==> config.mk <==
export PLATFORM = ihp-sg13g2
export DESIGN_NAME = clint_tmr
export DESIGN_NICKNAME = d
export VERILOG_FILES = /design/src/rtl/clint_tmr.sv
export SDC_FILE = /design/constraint.sdc
export NUM_CORES = 1
export LEC_CHECK = 0
export ABC_CLOCK_PERIOD_IN_PS = 4300
export BUFFER_PORTS_ARGS = -buffer_cell sg13g2_buf_2
export CAP_MARGIN = 20
export CORE_UTILIZATION = 35
export DETAILED_ROUTE_END_ITERATION = 8
export GPL_ROUTABILITY_DRIVEN = 0
export SLEW_MARGIN = 5
export SYNTH_ARGS = -nofsm -noshare
export SYNTH_HDL_FRONTEND = slang
export SYNTH_SLANG_ARGS = --single-unit
==> constraint.sdc <==
create_clock -name clk -period 4.3 [get_ports clk]
set_input_delay 0.86 -clock clk [delete_from_list [all_inputs] [get_ports clk]]
set_output_delay 0.86 -clock clk [all_outputs]
set_load 0.005 [all_outputs]
==> src/rtl/clint_tmr.sv <==
// ----------------------------------------------------------------------------
// clint_tmr: core-local interruptor for a single hart.
//
// Holds the 64-bit mtime counter, the mtimecmp compare register and the msip
// software-interrupt bit, and drives the registered interrupt lines that the
// write-back unit synchronises into its CSR file.
//
// Register port handshake: a request is accepted on a clock edge where
// req_valid && req_ready; the register access happens on that same edge and
// the response is presented on rsp_valid the following cycle. The response
// (rsp_rdata, rsp_err) is held stable until the edge where
// rsp_valid && rsp_ready, after which req_ready returns high. Only one request
// is ever outstanding.
//
// Ports:
//   clk, rst_n              core clock, asynchronous active-low reset
//   req_valid / req_ready   request handshake
//   req_wen                 1 = write, 0 = read
//   req_addr[15:0]          byte offset inside the CLINT window
//   req_wdata[63:0]         write data, lane-aligned to the 8-byte word
//   req_wstrb[7:0]          byte enables for writes
//   rsp_valid / rsp_ready   response handshake
//   rsp_rdata[63:0]         read data (0 on writes and errors)
//   rsp_err                 access fault (misaligned or unmapped)
//   mtip_asyn               machine timer interrupt pending
//   msip_asyn               machine software interrupt pending
// ----------------------------------------------------------------------------
module clint_tmr #(
    parameter int TICK_DIV = 1,
    parameter int MHARTID  = 0
) (
    input  logic        clk,
    input  logic        rst_n,
    input  logic        req_valid,
    output logic        req_ready,
    input  logic        req_wen,
    input  logic [15:0] req_addr,
    input  logic [63:0] req_wdata,
    input  logic [7:0]  req_wstrb,
    output logic        rsp_valid,
    input  logic        rsp_ready,
    output logic [63:0] rsp_rdata,
    output logic        rsp_err,
    output logic        mtip_asyn,
    output logic        msip_asyn
);

    typedef enum logic {
        IDLE = 1'b0,
        RESP = 1'b1
    } state_t;

    localparam logic [15:0] MSIP_OFF  = 16'(4 * MHARTID);
    localparam logic [15:0] CMP_OFF   = 16'(16'h4000 + 8 * MHARTID);
    localparam logic [15:0] MTIME_OFF = 16'hBFF8;
    localparam logic [15:0] DIV_LAST  = 16'(TICK_DIV - 1);
    // Odd hart indices place their msip word in the upper half of the
    // 8-byte word, so the writable bit sits at bit 32 instead of bit 0.
    localparam int          MSIP_BIT  = MSIP_OFF[2] ? 32 : 0;
    localparam int          MSIP_BYTE = MSIP_BIT / 8;

    state_t      state;
    state_t      state_next;

    logic [15:0] prescaler;
    logic [15:0] prescaler_next;
    logic        tick;
    logic [63:0] mtime;
    logic [63:0] mtime_next;
    logic [63:0] mtimecmp;
    logic [63:0] mtimecmp_next;
    logic        msip;
    logic        msip_next;

    logic        accept;
    logic        hit_msip;
    logic        hit_cmp;
    logic        hit_mtime;
    logic        acc_err;
    logic        wr_ok;
    logic [63:0] rdata_sel;

    logic [63:0] rdata_q;
    logic        err_q;
    logic        mtip_q;
    logic        msip_q;

    function automatic logic [63:0] merge_bytes(
        input logic [63:0] old_val,
        input logic [63:0] wdata,
        input logic [7:0]  wstrb
    );
        logic [63:0] res;
        res = old_val;
        for (int i = 0; i < 8; i++) begin
            if (wstrb[i]) begin
                res[8*i +: 8] = wdata[8*i +: 8];
            end
        end
        return res;
    endfunction

    // ------------------------------------------------------------------
    // Address decode and read mux (evaluated on the acceptance edge)
    // ------------------------------------------------------------------
    always_comb begin
        accept    = req_valid && (state == IDLE);
        hit_msip  = (req_addr[15:3] == MSIP_OFF[15:3]);
        hit_cmp   = (req_addr[15:3] == CMP_OFF[15:3]);
        hit_mtime = (req_addr[15:3] == MTIME_OFF[15:3]);
        acc_err   = (req_addr[2:0] != 3'b000) || !(hit_msip || hit_cmp || hit_mtime);
        wr_ok     = accept && req_wen && !acc_err;

        rdata_sel = 64'd0;
        if (!acc_err && !req_wen) begin
            if (hit_msip) begin
                rdata_sel = 64'(msip) << MSIP_BIT;
            end else if (hit_cmp) begin
                rdata_sel = mtimecmp;
            end else begin
                rdata_sel = mtime;
            end
        end
    end

    // ------------------------------------------------------------------
    // Timebase and register updates
    // ------------------------------------------------------------------
    always_comb begin
        tick           = (prescaler == DIV_LAST);
        prescaler_next = tick ? 16'd0 : prescaler + 16'd1;

        // A bus write to mtime replaces the whole next value: written bytes
        // take the new data, unwritten bytes keep the old (unincremented)
        // value. A zero-strobe write leaves the tick untouched.
        mtime_next = tick ? mtime + 64'd1 : mtime;
        if (wr_ok && hit_mtime && (req_wstrb != 8'd0)) begin
            mtime_next = merge_bytes(mtime, req_wdata, req_wstrb);
        end

        mtimecmp_next = mtimecmp;
        if (wr_ok && hit_cmp) begin
            mtimecmp_next = merge_bytes(mtimecmp, req_wdata, req_wstrb);
        end

        msip_next = msip;
        if (wr_ok && hit_msip && req_wstrb[MSIP_BYTE]) begin
            msip_next = req_wdata[MSIP_BIT];
        end
    end

    always_ff @(posedge clk or negedge rst_n) begin
        if (!rst_n) begin
            prescaler <= 16'd0;
            mtime     <= 64'd0;
            mtimecmp  <= 64'hFFFF_FFFF_FFFF_FFFF;
            msip      <= 1'b0;
            mtip_q    <= 1'b0;
            msip_q    <= 1'b0;
        end else begin
            prescaler <= prescaler_next;
            mtime     <= mtime_next;
            mtimecmp  <= mtimecmp_next;
            msip      <= msip_next;
            // Compare on post-update values so the line reflects the
            // registers as they stand after this edge.
            mtip_q    <= (mtime_next >= mtimecmp_next);
            msip_q    <= msip;
        end
    end

    // ------------------------------------------------------------------
    // Response capture: only loaded on acceptance, held through RESP
    // ------------------------------------------------------------------
    always_ff @(posedge clk or negedge rst_n) begin
        if (!rst_n) begin
            rdata_q <= 64'd0;
            err_q   <= 1'b0;
        end else if (accept) begin
            rdata_q <= rdata_sel;
            err_q   <= acc_err;
        end
    end

    // ------------------------------------------------------------------
    // Handshake FSM: state register / next state / outputs
    // ------------------------------------------------------------------
    always_ff @(posedge clk or negedge rst_n) begin
        if (!rst_n) begin
            state <= IDLE;
        end else begin
            state <= state_next;
        end
    end

    always_comb begin
        state_next = state;
        case (state)
            IDLE:    if (req_valid) state_next = RESP;
            RESP:    if (rsp_ready) state_next = IDLE;
            default: state_next = IDLE;
        endcase
    end

    always_comb begin
        req_ready = (state == IDLE);
        rsp_valid = (state == RESP);
        rsp_rdata = rdata_q;
        rsp_err   = err_q;
        mtip_asyn = mtip_q;
        msip_asyn = msip_q;
    end

endmodule

# Word-level counts from Yosys, hierarchy flattened
# Index checks and enable logic that the tools add are counted.
dict set report totals {
  regBits 213
  latchBits 0
  ram_bits 0
  mem_bits_ro 0
  out_inout_bits 69
  word_cells 60
  memories 0
}
dict set report op_classes {
  n_addsub 2
  n_mul 0
  div 0
  magnitude_cmp 1
  n_eq_ne 2
  n_shift 0
  muxes 26
  n_bitwise 1
  reduce_logical 19
}
# op n
set op_table {}
lappend op_table {{$mux W64} 6}
lappend op_table {{$mux W8} 16}
lappend op_table {{$add A64 B1 Y64 const B} 1}
lappend op_table {{$ge A64 B64 Y1} 1}
lappend op_table {{$add A16 B1 Y16 const B} 1}
lappend op_table {{$logic_not A16 Y1} 1}
lappend op_table {{$mux W16} 1}
lappend op_table {{$eq A13 B12 Y1 const B} 1}
lappend op_table {{$eq A13 B13 Y1 const B} 1}
lappend op_table {{$logic_not A13 Y1} 1}
lappend op_table {{$logic_and A1 B1 Y1} 9}
lappend op_table {{$reduce_bool A8 Y1} 1}
lappend op_table {{$logic_not A1 Y1} 3}
lappend op_table {{$logic_or A1 B1 Y1} 3}
lappend op_table {{$reduce_bool A3 Y1} 1}
lappend op_table {{$mux W1} 2}
lappend op_table {{$pmux W1 S2} 1}
lappend op_table {{$not A1 Y1} 1}

# Depth between registers and ports, before layout
# Gate-level depths: netlist (run 1).
dict set report logic_depth {
  depth_word 11
  depth_mapped 19
  ltp_nobuf 15
}

# Worst setup path before layout (run 1)
# Ideal clock, no wire load.
dict set report synth_timing {
  path_type {input -> register}
  from {input req_addr[0]}
  to {register mtip_q, in the netlist mtip_asyn}
  setup_time_ns 0.122
  t_arrival_ns 2.885
  t_required_ns 4.178
  path_slack_ns 1.293
  path_stages 17
  n_path_buf 4
  path_cell_list {or3_1 -> buf_2 -> or4_1 -> buf_1 -> nor3_1 -> buf_4 -> buf_4 -> a21oi_1 -> a221oi_1 -> a22oi_1 -> nand3_1 -> o21ai_1 -> a221oi_1 -> a21oi_1 -> or4_1 -> nor4_2 -> nor2_2}
}
dict set report synth_between {
  elab_chain_len 8
  elab_cells_between_ends 10
  classes_between {order compare (1); mux (2); reduce/logical (7)}
}
# item line_no
set synth_rtl {}
lappend synth_rtl {{from (decl)} 37} ;# input logic [15:0] req_addr,
lappend synth_rtl {{$reduce_bool A3 Y1 (*)} 111} ;# acc_err = (req_addr[2:0] != 3'b000) || !(hit_msip || hit_cmp || hit_mtime);
lappend synth_rtl {{$logic_or A1 B1 Y1 (*)} 111}
lappend synth_rtl {{$logic_not A1 Y1 (*)} 112} ;# wr_ok = accept && req_wen && !acc_err;
lappend synth_rtl {{$logic_and A1 B1 Y1 (*)} 112}
lappend synth_rtl {{$logic_and A1 B1 Y1 (2 in a row)} 137} ;# if (wr_ok && hit_mtime && (req_wstrb != 8'd0)) begin
lappend synth_rtl {{$mux W64} 137}
lappend synth_rtl {{$ge A64 B64 Y1 (*)} 167} ;# mtip_q <= (mtime_next >= mtimecmp_next);
lappend synth_rtl {{to (signal assigned)} 167}
lappend synth_rtl {{to (decl)} 85} ;# logic mtip_q;
# Mark *: on every way between the ends. The rest lies on a longest branch, timed or not.
# A chain may end at the register's enable or synchronous reset.

# Worst setup path after layout (run 1)
dict set report layout_timing {
  from {input req_addr[15]}
  to {register mtip_q, in the netlist mtip_asyn}
}
dict set report layout_between {
  elab_chain_len 11
  elab_cells_between_ends 15
  classes_between {order compare (1); eq/ne (2); mux (2); reduce/logical (10)}
}
# item line_no
set layout_rtl {}
lappend layout_rtl {{$eq A13 B12 Y1 / $logic_not A13 Y1 (equally long branches)} {109, 108}}
lappend layout_rtl {{$logic_or A1 B1 Y1 (2 in a row)} 111}
lappend layout_rtl {{$logic_not A1 Y1} 111}
lappend layout_rtl {{$logic_or A1 B1 Y1} 111}
lappend layout_rtl {{$logic_not A1 Y1} 112}
lappend layout_rtl {{$logic_and A1 B1 Y1} 112}
lappend layout_rtl {{$logic_and A1 B1 Y1 (2 in a row)} 137}
lappend layout_rtl {{$mux W64} 137}
lappend layout_rtl {{$ge A64 B64 Y1 (*)} 167}
# Marks and branches as above.

==> flow_metrics.env, run 1 <==
export IMPL_grt_usage_pct=8.93
export IMPL_area_growth_pct=11.0
export IMPL_crit_chain="buf_2, nand4_1, or4_1, nor3_1, buf_1, buf_1, buf_1, a21oi_1, a221oi_1, a22oi_1, nand3_1, o21ai_1, a221oi_1, a21oi_1, or4_1, nor4_2, nor2_2"
export IMPL_cts_setup_buffers=0
export IMPL_hold_path_depth=0
export IMPL_ctsLongestPathBuffers=3
export IMPL_grt_overflow=0
export IMPL_port_buffers=161
export IMPL_wl_per_cell_microns=33.9
export IMPL_reg2reg_to="mtip_asyn"
export IMPL_core_area_sq_um=67000
export IMPL_grt_pass1_wl_mm=92.2
export IMPL_tightest_slew_ns=0.587
export IMPL_fin_skew_ns=0.0173
export IMPL_gr_usage_metal4_pct=0.412
export IMPL_grt_use_metal2_pct=21.0
export IMPL_maxCapViolCount=0
export IMPL_cts_hold_buffers=0
export IMPL_cts_tree="built"
export IMPL_vias_per_cell=7.01
export IMPL_ios=162
export IMPL_drt_initial_drc_count=828
export IMPL_die_height_microns=296
export IMPL_min_path_type="reg -> reg"
export IMPL_ys_types=33
export IMPL_worstPathRequired_ns=4.49
export IMPL_final_max_slew_viol_count=0
export IMPL_h_tree_depth=2
export IMPL_rsz0062_at_grt="false"
export IMPL_hold_violations=0
export IMPL_cts_resized=0
export IMPL_cts_buffers=32
export IMPL_fmax_mhz=278
export IMPL_dr_pass1_iters=4
export IMPL_synth_top_cells_by_area="dfrbpq_1 (44%), o21ai_1 (6.4%), nand2_1 (5.9%)"
export IMPL_worst_r2r_path_depth=13
export IMPL_min_delay_start="msip"
export IMPL_core_rowCount=68
export IMPL_grt_busiest_layer="Metal2"
export IMPL_post_route_period_util_pct=83.6
export IMPL_root_buffer="buf_8"
export IMPL_wirelength_mm=62.1
export IMPL_yosys_area_top_type="dfrbpq_1"
export IMPL_drtAntennaViolNets=0
export IMPL_cellPowerDensity_nw_per_um2=168
export IMPL_post_route_drc_count=0
export IMPL_synth_seq_cells=213
export IMPL_reg2reg_slack_ns=0.95
export IMPL_drv_fanout=0
export IMPL_critPathMaxFanout=8
export IMPL_grt_start_max_net_pins=9
export IMPL_nWellTaps=0
export IMPL_antennaDiodeCount=0
export IMPL_syn_num_nets=1736
export IMPL_worst_path_most_repeated_cell="buf_1"
export IMPL_drive_gt1_share_pct=11.9
export IMPL_synth_seq_area_share_pct=43.8
export IMPL_setup_tns_ns=0
export IMPL_critPathArrivalTime_ns=3.79
export IMPL_vias=12800
export IMPL_grt_use_metal3_pct=14.7
export IMPL_path_buf_inv=4
export IMPL_syn_area_sq_um=23800
export IMPL_critPathKind="in -> reg"
export IMPL_synthCells=1643
export IMPL_syn_avg_cell_area_sq_um=14.5
export IMPL_vdd_ir_drop_worst_mv=4.98
export IMPL_initial_utilization_pct=35.6
export IMPL_crit_family="simple AND/OR/NAND/NOR gates"
export IMPL_dieArea_sq_um=87600
export IMPL_yosysWarningCount=1
export IMPL_slowest_delay_ns=0.35
export IMPL_hold_end="msip_asyn"
export IMPL_finalCriticalPeriod_ns=3.59
export IMPL_fillers=4290
export IMPL_crit_path_start_kind="input port"
export IMPL_cts_num_sinks=213
export IMPL_cp_slowest_cell="or4_1"
export IMPL_synth_top_area_share_pct=43.8
export IMPL_grt_pass1_vias=12700
export IMPL_critPathLaunch="req_addr[15]"
export IMPL_yosys_most_used_dff="dfrbpq_1"
export IMPL_fin_nets=1924
export IMPL_die_w_microns=296
export IMPL_clock_latency_ns=0.31
export IMPL_cellLeakagePower_uw=2.64
export IMPL_clk_pin_slew_ns=0.03
export IMPL_setup_viol=0
export IMPL_status="finished clean"
export IMPL_critical_path_endpoint_type="register"
export IMPL_r2r_start="mtime[10]"
export IMPL_p_total_uw=4440
export IMPL_antenna_found_initial=0
export IMPL_dp_hpwl_mm=51.1
export IMPL_slew_headroom_pct=76.6
cells in the final DEF (no fill, tap or decap), types with 5 or more instances in the layout:
| cell | n |
|---|---|
| nand2_1 | 194 |
| dfrbpq_1 | 213 |
| mux2_1 | 14 |
| nor4_1 | 41 |
| nor2_1 | 88 |
| inv_1 | 97 |
| nor2_2 | 5 |
| and3_1 | 23 |
| or3_1 | 10 |
| nand4_1 | 67 |
| nand2b_1 | 18 |
| a21oi_1 | 113 |
| a22oi_1 | 34 |
| or2_1 | 17 |
| o21ai_1 | 168 |
| and2_1 | 45 |
| a21o_1 | 17 |
| and4_1 | 21 |
| buf_1 | 142 |
| nand3_1 | 74 |
| buf_2 | 164 |
| buf_16 | 28 |
| xor2_1 | 14 |
| nor3_1 | 106 |
| or4_1 | 9 |
| a221oi_1 | 38 |
| nor2b_1 | 15 |
| nor4_2 | 8 |
| xnor2_1 | 27 |
| nand3b_1 | 9 |
| buf_8 | 7 |
power breakdown:
group / switching, uW / internal (uW) / total, uW
clock network: 577 / 1040 / 1620
logic: 99.6 / 47.3 / 147
registers: 7.22 / 2670 / 2680
total: 684 / 3760 / 4440
cell type report:
class | instances | area (sq um) | share of cell area [%]
multi-input combinational | 1180 | 11500 | 43.6
sequential | 213 | 10400 | 39.5
timing repair buffer | 307 | 2540 | 9.61
clock buffer | 34 | 1410 | 5.34
inverter | 97 | 528 | 2.00
worst max-delay path by stage:
stage / end / depth (start not counted) / slack (ns)
floorplan: mtip_asyn / 17 / 1.29
global placement: mtip_asyn / 12 / 0.54
detailed placement: mtip_asyn / 17 / 0.48
CTS: mtip_asyn / 17 / 0.81
global route: mtip_asyn / 16 / 0.59
finish: mtip_asyn / 17 / 0.71
through the flow:
stage,worst slack (ns),area [sq um],cells,utilization [%],hold slack [ns]
floorplan,1.29,23800,1643,-,0.204
global placement,0.537,25000,1797,37.4,0.222
detailed placement,0.482,25000,1797,37.4,0.231
CTS,0.813,26400,1831,39.5,0.239
global route,0.588,26400,1831,39.5,0.253
finish,0.705,26400,1831,39.5,0.245
kinds of logic (layout without fill, tap and decap cells):
family | count (synthesis) | in the layout | share of synthesized area, %
flip-flops | 213 | 213 | 43.8
AND/OR/NAND/NOR | 755 | 755 | 29.4
multiplexers | 14 | 14 | 1.07
AO/OA/AOI/OAI | 370 | 370 | 15.5
buffers and inverters | 250 | 438 | 7.81
XOR/XNOR | 41 | 41 | 2.50
cells in the mapped netlist, types with 8 or more instances:
cell type and count:
o21ai_1 168, nor3_1 106, nor4_2 8, dfrbpq_1 213, buf_4 11, or3_1 10
nand4_1 67, nand3b_1 9, a221oi_1 38, xor2_1 14, and3_1 23, buf_2 43
and4_1 21, inv_1 97, and2_1 45, nand3_1 74, nor4_1 41, mux2_1 14
nand2_1 194, nor2b_1 15, nand2b_1 18, a22oi_1 34, or2_1 17, buf_1 95
a21oi_1 113, a21o_1 17, or4_1 9, nor2_1 88, xnor2_1 27
sequential cells by signal, summed over array words and instances (netlist names):
signal and count:
prescaler 16, rsp_valid 1, mtime 64, mtip_asyn 1, rsp_rdata 64, mtimecmp 64, msip 1, msip_asyn 1
rsp_err 1
routing by layer:
layer / wire (microns) / vias to the layer above / part of all wire (%)
Metal5: 550 / - / 0.89
Metal4: 2610 / 27 / 4.2
Metal3: 28300 / 388 / 46
Metal2: 30600 / 6076 / 49
Metal1: - / 6336 / -
Note: power is estimated with default switching activity, not from simulation.
==> inputs of run 2 (changes only) <==
--- a/config.mk
+++ b/config.mk
@@ -5,7 +5,7 @@
 export SDC_FILE = /design/constraint.sdc
 export NUM_CORES = 1
 export LEC_CHECK = 0
-export ABC_CLOCK_PERIOD_IN_PS = 4300
+export ABC_CLOCK_PERIOD_IN_PS = 3100
 export BUFFER_PORTS_ARGS = -buffer_cell sg13g2_buf_2
 export CAP_MARGIN = 20
 export CORE_UTILIZATION = 35
==> constraint.sdc (replaced) <==
create_clock -name clk -period 3.1 [get_ports clk]
set_input_delay 0.62 -clock clk [delete_from_list [all_inputs] [get_ports clk]]
set_output_delay 0.62 -clock clk [all_outputs]
set_load 0.005 [all_outputs]
==> run 2 against run 1 <==
  * Worst setup slack got worse by 0.53 ns
  * Via count increased by 5.8%
  * Power up 39%
  * Clock skew shrank 0.0083 ns
  * Hold slack lost 0.024 ns
  * Sequential power is 38% higher
  * Flip-flop and latch count unchanged
  * Non-clock buffer count up 201
  * First-iteration DRC count up 7.0%
  * Critical path depth grew 2
  * Core utilization grew 2.6 points
  * Largest cell class unchanged
  * Highest routed layer unchanged
==> flow_metrics.env, run 2 (synthesis gave the netlist of run 1 again) <==
export IMPL_fin_ws_ns=0.172
export IMPL_port_buffers=161
export IMPL_worst_r2r_path_depth=15
export IMPL_nWellTaps=0
export IMPL_final_max_slew_viol_count=0
export IMPL_slew_headroom_pct=80.4
export IMPL_setup_tns_ns=0
export IMPL_seq_power_share_pct=59.9
export IMPL_vias=13600
export IMPL_critPathMaxFanout=7
export IMPL_crit_chain="buf_2, or3_1, buf_1, nor4_2, buf_8, nand3_1, buf_4, buf_4, buf_1, and3_1, o21ai_1, xor2_1, and4_1, nand4_1, a21oi_1, o21ai_1, a221oi_1, nor4_2, nor2_2"
export IMPL_place_ws_ns=-0.123
export IMPL_crit_family="simple AND/OR/NAND/NOR gates"
export IMPL_core_area_sq_um=67000
export IMPL_vias_per_cell=6.68
export IMPL_drive_gt1_share_pct=13.0
export IMPL_stdcell_count=2032
export IMPL_clock_latency_ns=0.31
export IMPL_fin_skew_ns=0.00902
export IMPL_clk_pin_slew_ns=0.03
export IMPL_multiInputGateArea_sq_um=11500
export IMPL_initial_utilization_pct=35.6
export IMPL_post_route_period_util_pct=94.5
export IMPL_critPathKind="in -> reg"
export IMPL_final_common_cell="buf_1"
export IMPL_ios=162
export IMPL_worstPathRequired_ns=3.29
export IMPL_power_switching_uw=968
export IMPL_grt_start_max_net_pins=9
export IMPL_critPathArrivalTime_ns=3.12
export IMPL_hold_violations=0
export IMPL_placedCellCount=1997
export IMPL_reg2reg_slack_ns=0.20
export IMPL_wirelength_mm=63.8
export IMPL_cp_depth=19
export IMPL_area_growth_pct=18.4
export IMPL_finalCriticalPeriod_ns=2.93
export IMPL_cts_buffers=32
export IMPL_p_clk_share_pct=36.5
export IMPL_fin_nets=2125
export IMPL_path_buf_inv=6
export IMPL_dp_hpwl_mm=53.1
export IMPL_fmax_mhz=341
export IMPL_antennaDiodeCount=0
export IMPL_vdd_ir_drop_worst_mv=5.95
export IMPL_antenna_found_initial=0
export IMPL_wl_per_cell_microns=31.4
export IMPL_drtAntennaViolNets=0
export IMPL_status="finished clean"
export IMPL_cellPowerDensity_nw_per_um2=219
export IMPL_drv_fanout=0
export IMPL_h_tree_depth=2
export IMPL_netSwitchingFraction_pct=15.6
export IMPL_post_route_drc_count=0
export IMPL_die_w_microns=296
export IMPL_cts_hold_buffers=0
export IMPL_core_rowCount=68
export IMPL_tightest_slew_ns=0.492
export IMPL_cts_num_sinks=213
export IMPL_hold_path_depth=0
export IMPL_cp_slowest_cell="a221oi_1"
export IMPL_dr_pass1_iters=5
export IMPL_final_cell_mix="buf_1 (297), dfrbpq_1 (213), nand2_1 (193)"
export IMPL_root_buffer="buf_8"
export IMPL_min_path_type="reg -> reg"
export IMPL_fillers=4228
export IMPL_ctsLongestPathBuffers=3
export IMPL_cellLeakagePower_uw=2.55
export IMPL_drt_initial_drc_count=886
export IMPL_grt_pass1_vias=13600
export IMPL_p_total_uw=6190
export IMPL_grt_pass1_wl_mm=96.1
export IMPL_intPower_uw=5220
export IMPL_crit_path_start_kind="input port"
export IMPL_seqCellArea_sq_um=10400
export IMPL_cts_tree="built"
export IMPL_power_frac_comb_pct=3.5
export IMPL_grt_overflow=0
export IMPL_slowest_delay_ns=0.24
export IMPL_setup_viol=0
export IMPL_dieArea_sq_um=87600
export IMPL_critical_path_endpoint_type="register"
export IMPL_maxCapViolCount=0
export IMPL_grt_usage_pct=9.26
export IMPL_die_height_microns=296
export IMPL_rsz0062_at_grt="false"
run 2: per-layer routing:
layer | vias up | global-route usage (%) | wire length [microns] | share of wire (%)
Metal1 | 6750 | - | - | -
Metal2 | 6371 | 21.7 | 31500 | 49
Metal3 | 435 | 15.6 | 29600 | 46
Metal4 | 17 | 0.330 | 2590 | 4.1
Metal5 | - | 0 | 114 | 0.18
run 2: final cells by class:
class	instances	share of cell area, %
clock buffers	34	5.00
inverters	97	1.87
multi-input cells	1180	40.9
flip-flops and latches	213	37.0
repair buffers	508	15.2
run 2: power by group through the flow:
stage	clock (uW)	combinational (uW)	sequential, uW
global route	2370	242	3710
CTS	2280	220	3710
detailed placement	0	219	3740
floorplan	0	69.9	3740
global placement	0	218	3740
finish	2260	218	3710
run 2: what timing repair did:
action | CTS | global route
setup buffers | 0 | 1
endpoints found under the setup margin | 0 | 1
gates resized for setup | 0 | 2
run 2: through the flow:
step / util, % / hold WS [ns] / area (sq um)
floorplan: - / 0.204 / 23800
global placement: 39.9 / 0.215 / 26800
detailed placement: 40.0 / 0.218 / 26800
CTS: 42.1 / 0.226 / 28200
global route: 42.1 / 0.242 / 28200
finish: 42.1 / 0.222 / 28200
run 2: final timing paths:
check / from / end
min in group asynchronous: rst_n / mtime[33]
worst min-delay path: msip / msip_asyn
max in group asynchronous: rst_n / mtimecmp[2]
worst max-delay path: req_addr[0] / mtip_asyn
worst min register to register: msip / msip_asyn
worst max register to register: mtime[10] / mtip_asyn
==> inputs of run 3 (changes only) <==
==> constraint.sdc (replaced) <==
create_clock -name clk -period 3.1 [get_ports clk]
set_input_delay 0.31 -clock clk [delete_from_list [all_inputs] [get_ports clk]]
set_output_delay 0.31 -clock clk [all_outputs]
set_load 0.005 [all_outputs]
==> run 3 against run 2 <==
  * Register-to-register slack got worse by 0.02 ns
  * Via count is 3.4% lower
  * Combinational power decreased by 2%
  * Largest cell class unchanged
==> flow_metrics.env, run 3 (synthesis gave the netlist of run 1 again) <==
export IMPL_reg2reg_slack_ns=0.18
export IMPL_maxCapViolCount=0
export IMPL_final_common_cell="buf_1"
export IMPL_r2r_start="prescaler[4]"
export IMPL_ctsLongestPathBuffers=3
export IMPL_root_buffer="buf_8"
export IMPL_fin_nets=2018
export IMPL_core_rowCount=68
export IMPL_core_area_sq_um=67000
export IMPL_fmax_mhz=342
export IMPL_wirelength_mm=63.0
export IMPL_vdd_ir_drop_worst_mv=7.01
export IMPL_worst_r2r_path_depth=15
export IMPL_drt_metal2_wl_mm=30.6
export IMPL_cellLeakagePower_uw=2.60
export IMPL_grt_usage_pct=9.09
export IMPL_cts_hold_buffers=0
export IMPL_drive_gt1_share_pct=12.3
export IMPL_die_height_microns=296
export IMPL_wl_per_cell_microns=32.7
export IMPL_post_route_drc_count=0
export IMPL_worstPathRequired_ns=3.29
export IMPL_area_growth_pct=14.2
export IMPL_stdcell_area_sq_um=27200
export IMPL_tightest_slew_ns=0.405
export IMPL_cts_buffers=32
export IMPL_cp_slowest_cell="nor4_1"
export IMPL_critPathArrivalTime_ns=3.11
export IMPL_drv_fanout=0
export IMPL_cts_tree="built"
export IMPL_path_buf_inv=3
export IMPL_cellPowerDensity_nw_per_um2=227
export IMPL_antenna_found_initial=0
export IMPL_multiInputGateArea_sq_um=11600
export IMPL_hold_path_depth=3
export IMPL_nWellTaps=0
export IMPL_status="finished clean"
export IMPL_vias=13100
export IMPL_cts_num_sinks=213
export IMPL_route_metal3_wl_mm=29.1
export IMPL_clock_latency_ns=0.31
export IMPL_placedInstanceArea_sq_um=25700
export IMPL_seqCellArea_sq_um=10400
export IMPL_dr_pass1_iters=5
export IMPL_dieArea_sq_um=87600
export IMPL_fillers=4261
export IMPL_finalCriticalPeriod_ns=2.92
export IMPL_die_w_microns=296
export IMPL_crit_path_start_kind="register"
export IMPL_h_tree_depth=2
export IMPL_crit_chain="nor4_1, and2_1, buf_1, nand3_1, buf_1, nor2_2, nand4_1, a221oi_1, xor2_1, and4_1, nand4_1, buf_4, a221oi_1, nor4_2, nor2_2"
export IMPL_post_route_period_util_pct=94.2
export IMPL_critPathMaxFanout=8
export IMPL_rsz0062_at_grt="false"
export IMPL_slowest_delay_ns=0.27
export IMPL_cp_depth=15
export IMPL_port_buffers=161
export IMPL_final_max_slew_viol_count=0
export IMPL_setup_tns_ns=0
export IMPL_antennaDiodeCount=0
export IMPL_critPathKind="reg -> reg"
export IMPL_drtAntennaViolNets=0
export IMPL_fin_skew_ns=0.00949
export IMPL_vias_per_cell=6.81
export IMPL_grt_pass1_wl_mm=93.9
export IMPL_reg2reg_to="mtip_asyn"
export IMPL_hold_violations=0
export IMPL_final_cell_mix="buf_1 (221), dfrbpq_1 (213), nand2_1 (193)"
export IMPL_grt_pass1_vias=13200
export IMPL_p_total_uw=6190
export IMPL_critical_path_endpoint_type="register"
export IMPL_hold_end="mtime[42]"
export IMPL_min_delay_start="req_wdata[42]"
export IMPL_crit_family="simple AND/OR/NAND/NOR gates"
export IMPL_grt_overflow=0
export IMPL_clk_pin_slew_ns=0.03
export IMPL_slew_headroom_pct=83.8
export IMPL_wl_metal4_mm=3.16
export IMPL_grt_start_max_net_pins=9
export IMPL_initial_utilization_pct=35.6
export IMPL_min_path_type="in -> reg"
export IMPL_top_layer="Metal5"
export IMPL_setup_viol=0
export IMPL_ios=162
export IMPL_utilization_pct=40.6
export IMPL_dp_hpwl_mm=52.4
export IMPL_drt_initial_drc_count=809
==> run 3: changes by cell type in the layout (fill, tap and decap cells not counted) <==
cell	previous run	this run
nor4_1	40	39
nor4_2	9	10
buf_1	297	221
buf_2	184	175
a21oi_1	113	112
buf_8	14	6
a21oi_2	0	1
buf_4	19	5
==> run 3: per-stage QoR <==
stage                     cells  setup slack, ns  hold WS [ns]
after floorplan            1643            0.643         0.204
after global placement     1883          -0.0702         0.217
after detailed placement   1883          -0.0475         0.221
after CTS                  1918          0.00201         0.174
after global routing       1925          0.00839         0.188
final                      1925            0.178         0.202
==> run 3: report_power, final <==
group,internal [uW],switching [uW],total [uW]
registers,3700,10.8,3710
clock network,1450,812,2260
logic,70.1,143,213
==> run 3: repair_timing <==
action                                  4_1_cts  5_1_grt
gates resized for setup                       0        4
endpoints found under the setup margin        1        1
pin swaps                                     1        5
setup buffers                                 1        7
==> run 3: how the worst max path moves through the flow <==
| stage | from | to | slack [ns] |
|---|---|---|---|
| global placement | req_addr[6] | mtip_asyn | -0.07 |
| finish | prescaler[4] | mtip_asyn | 0.18 |
| floorplan | req_addr[0] | mtip_asyn | 0.64 |
| global route | prescaler[4] | mtip_asyn | 0.008 |
| detailed placement | req_valid | mtip_asyn | -0.05 |
| CTS | prescaler[8] | mtip_asyn | 0.002 |
==> run 3: layout make-up <==
type	instances	area share, %
clock buffer	34	5.19
inverter	97	1.94
multi-input combinational	1180	42.5
sequential	213	38.4
timing repair buffer	401	12.0
==> run 3: worst reg2reg max path: stages, from the launching register on <==
cell and delay [ns]:
dfrbpq_1 0.22, nor4_1 0.27, and2_1 0.21, buf_1 0.18, nand3_1 0.09, buf_1 0.18, nor2_2 0.21, nand4_1 0.18
a221oi_1 0.25, xor2_1 0.18, and4_1 0.24, nand4_1 0.11, buf_4 0.11, a221oi_1 0.21, nor4_2 0.11, nor2_2 0.06
==> run 3: routing by layer <==
layer / vias up / GRT usage (%)
Metal5: - / 0
Metal2: 6125 / 21.2
Metal1: 6545 / -
Metal3: 421 / 15.1
Metal4: 15 / 0.698
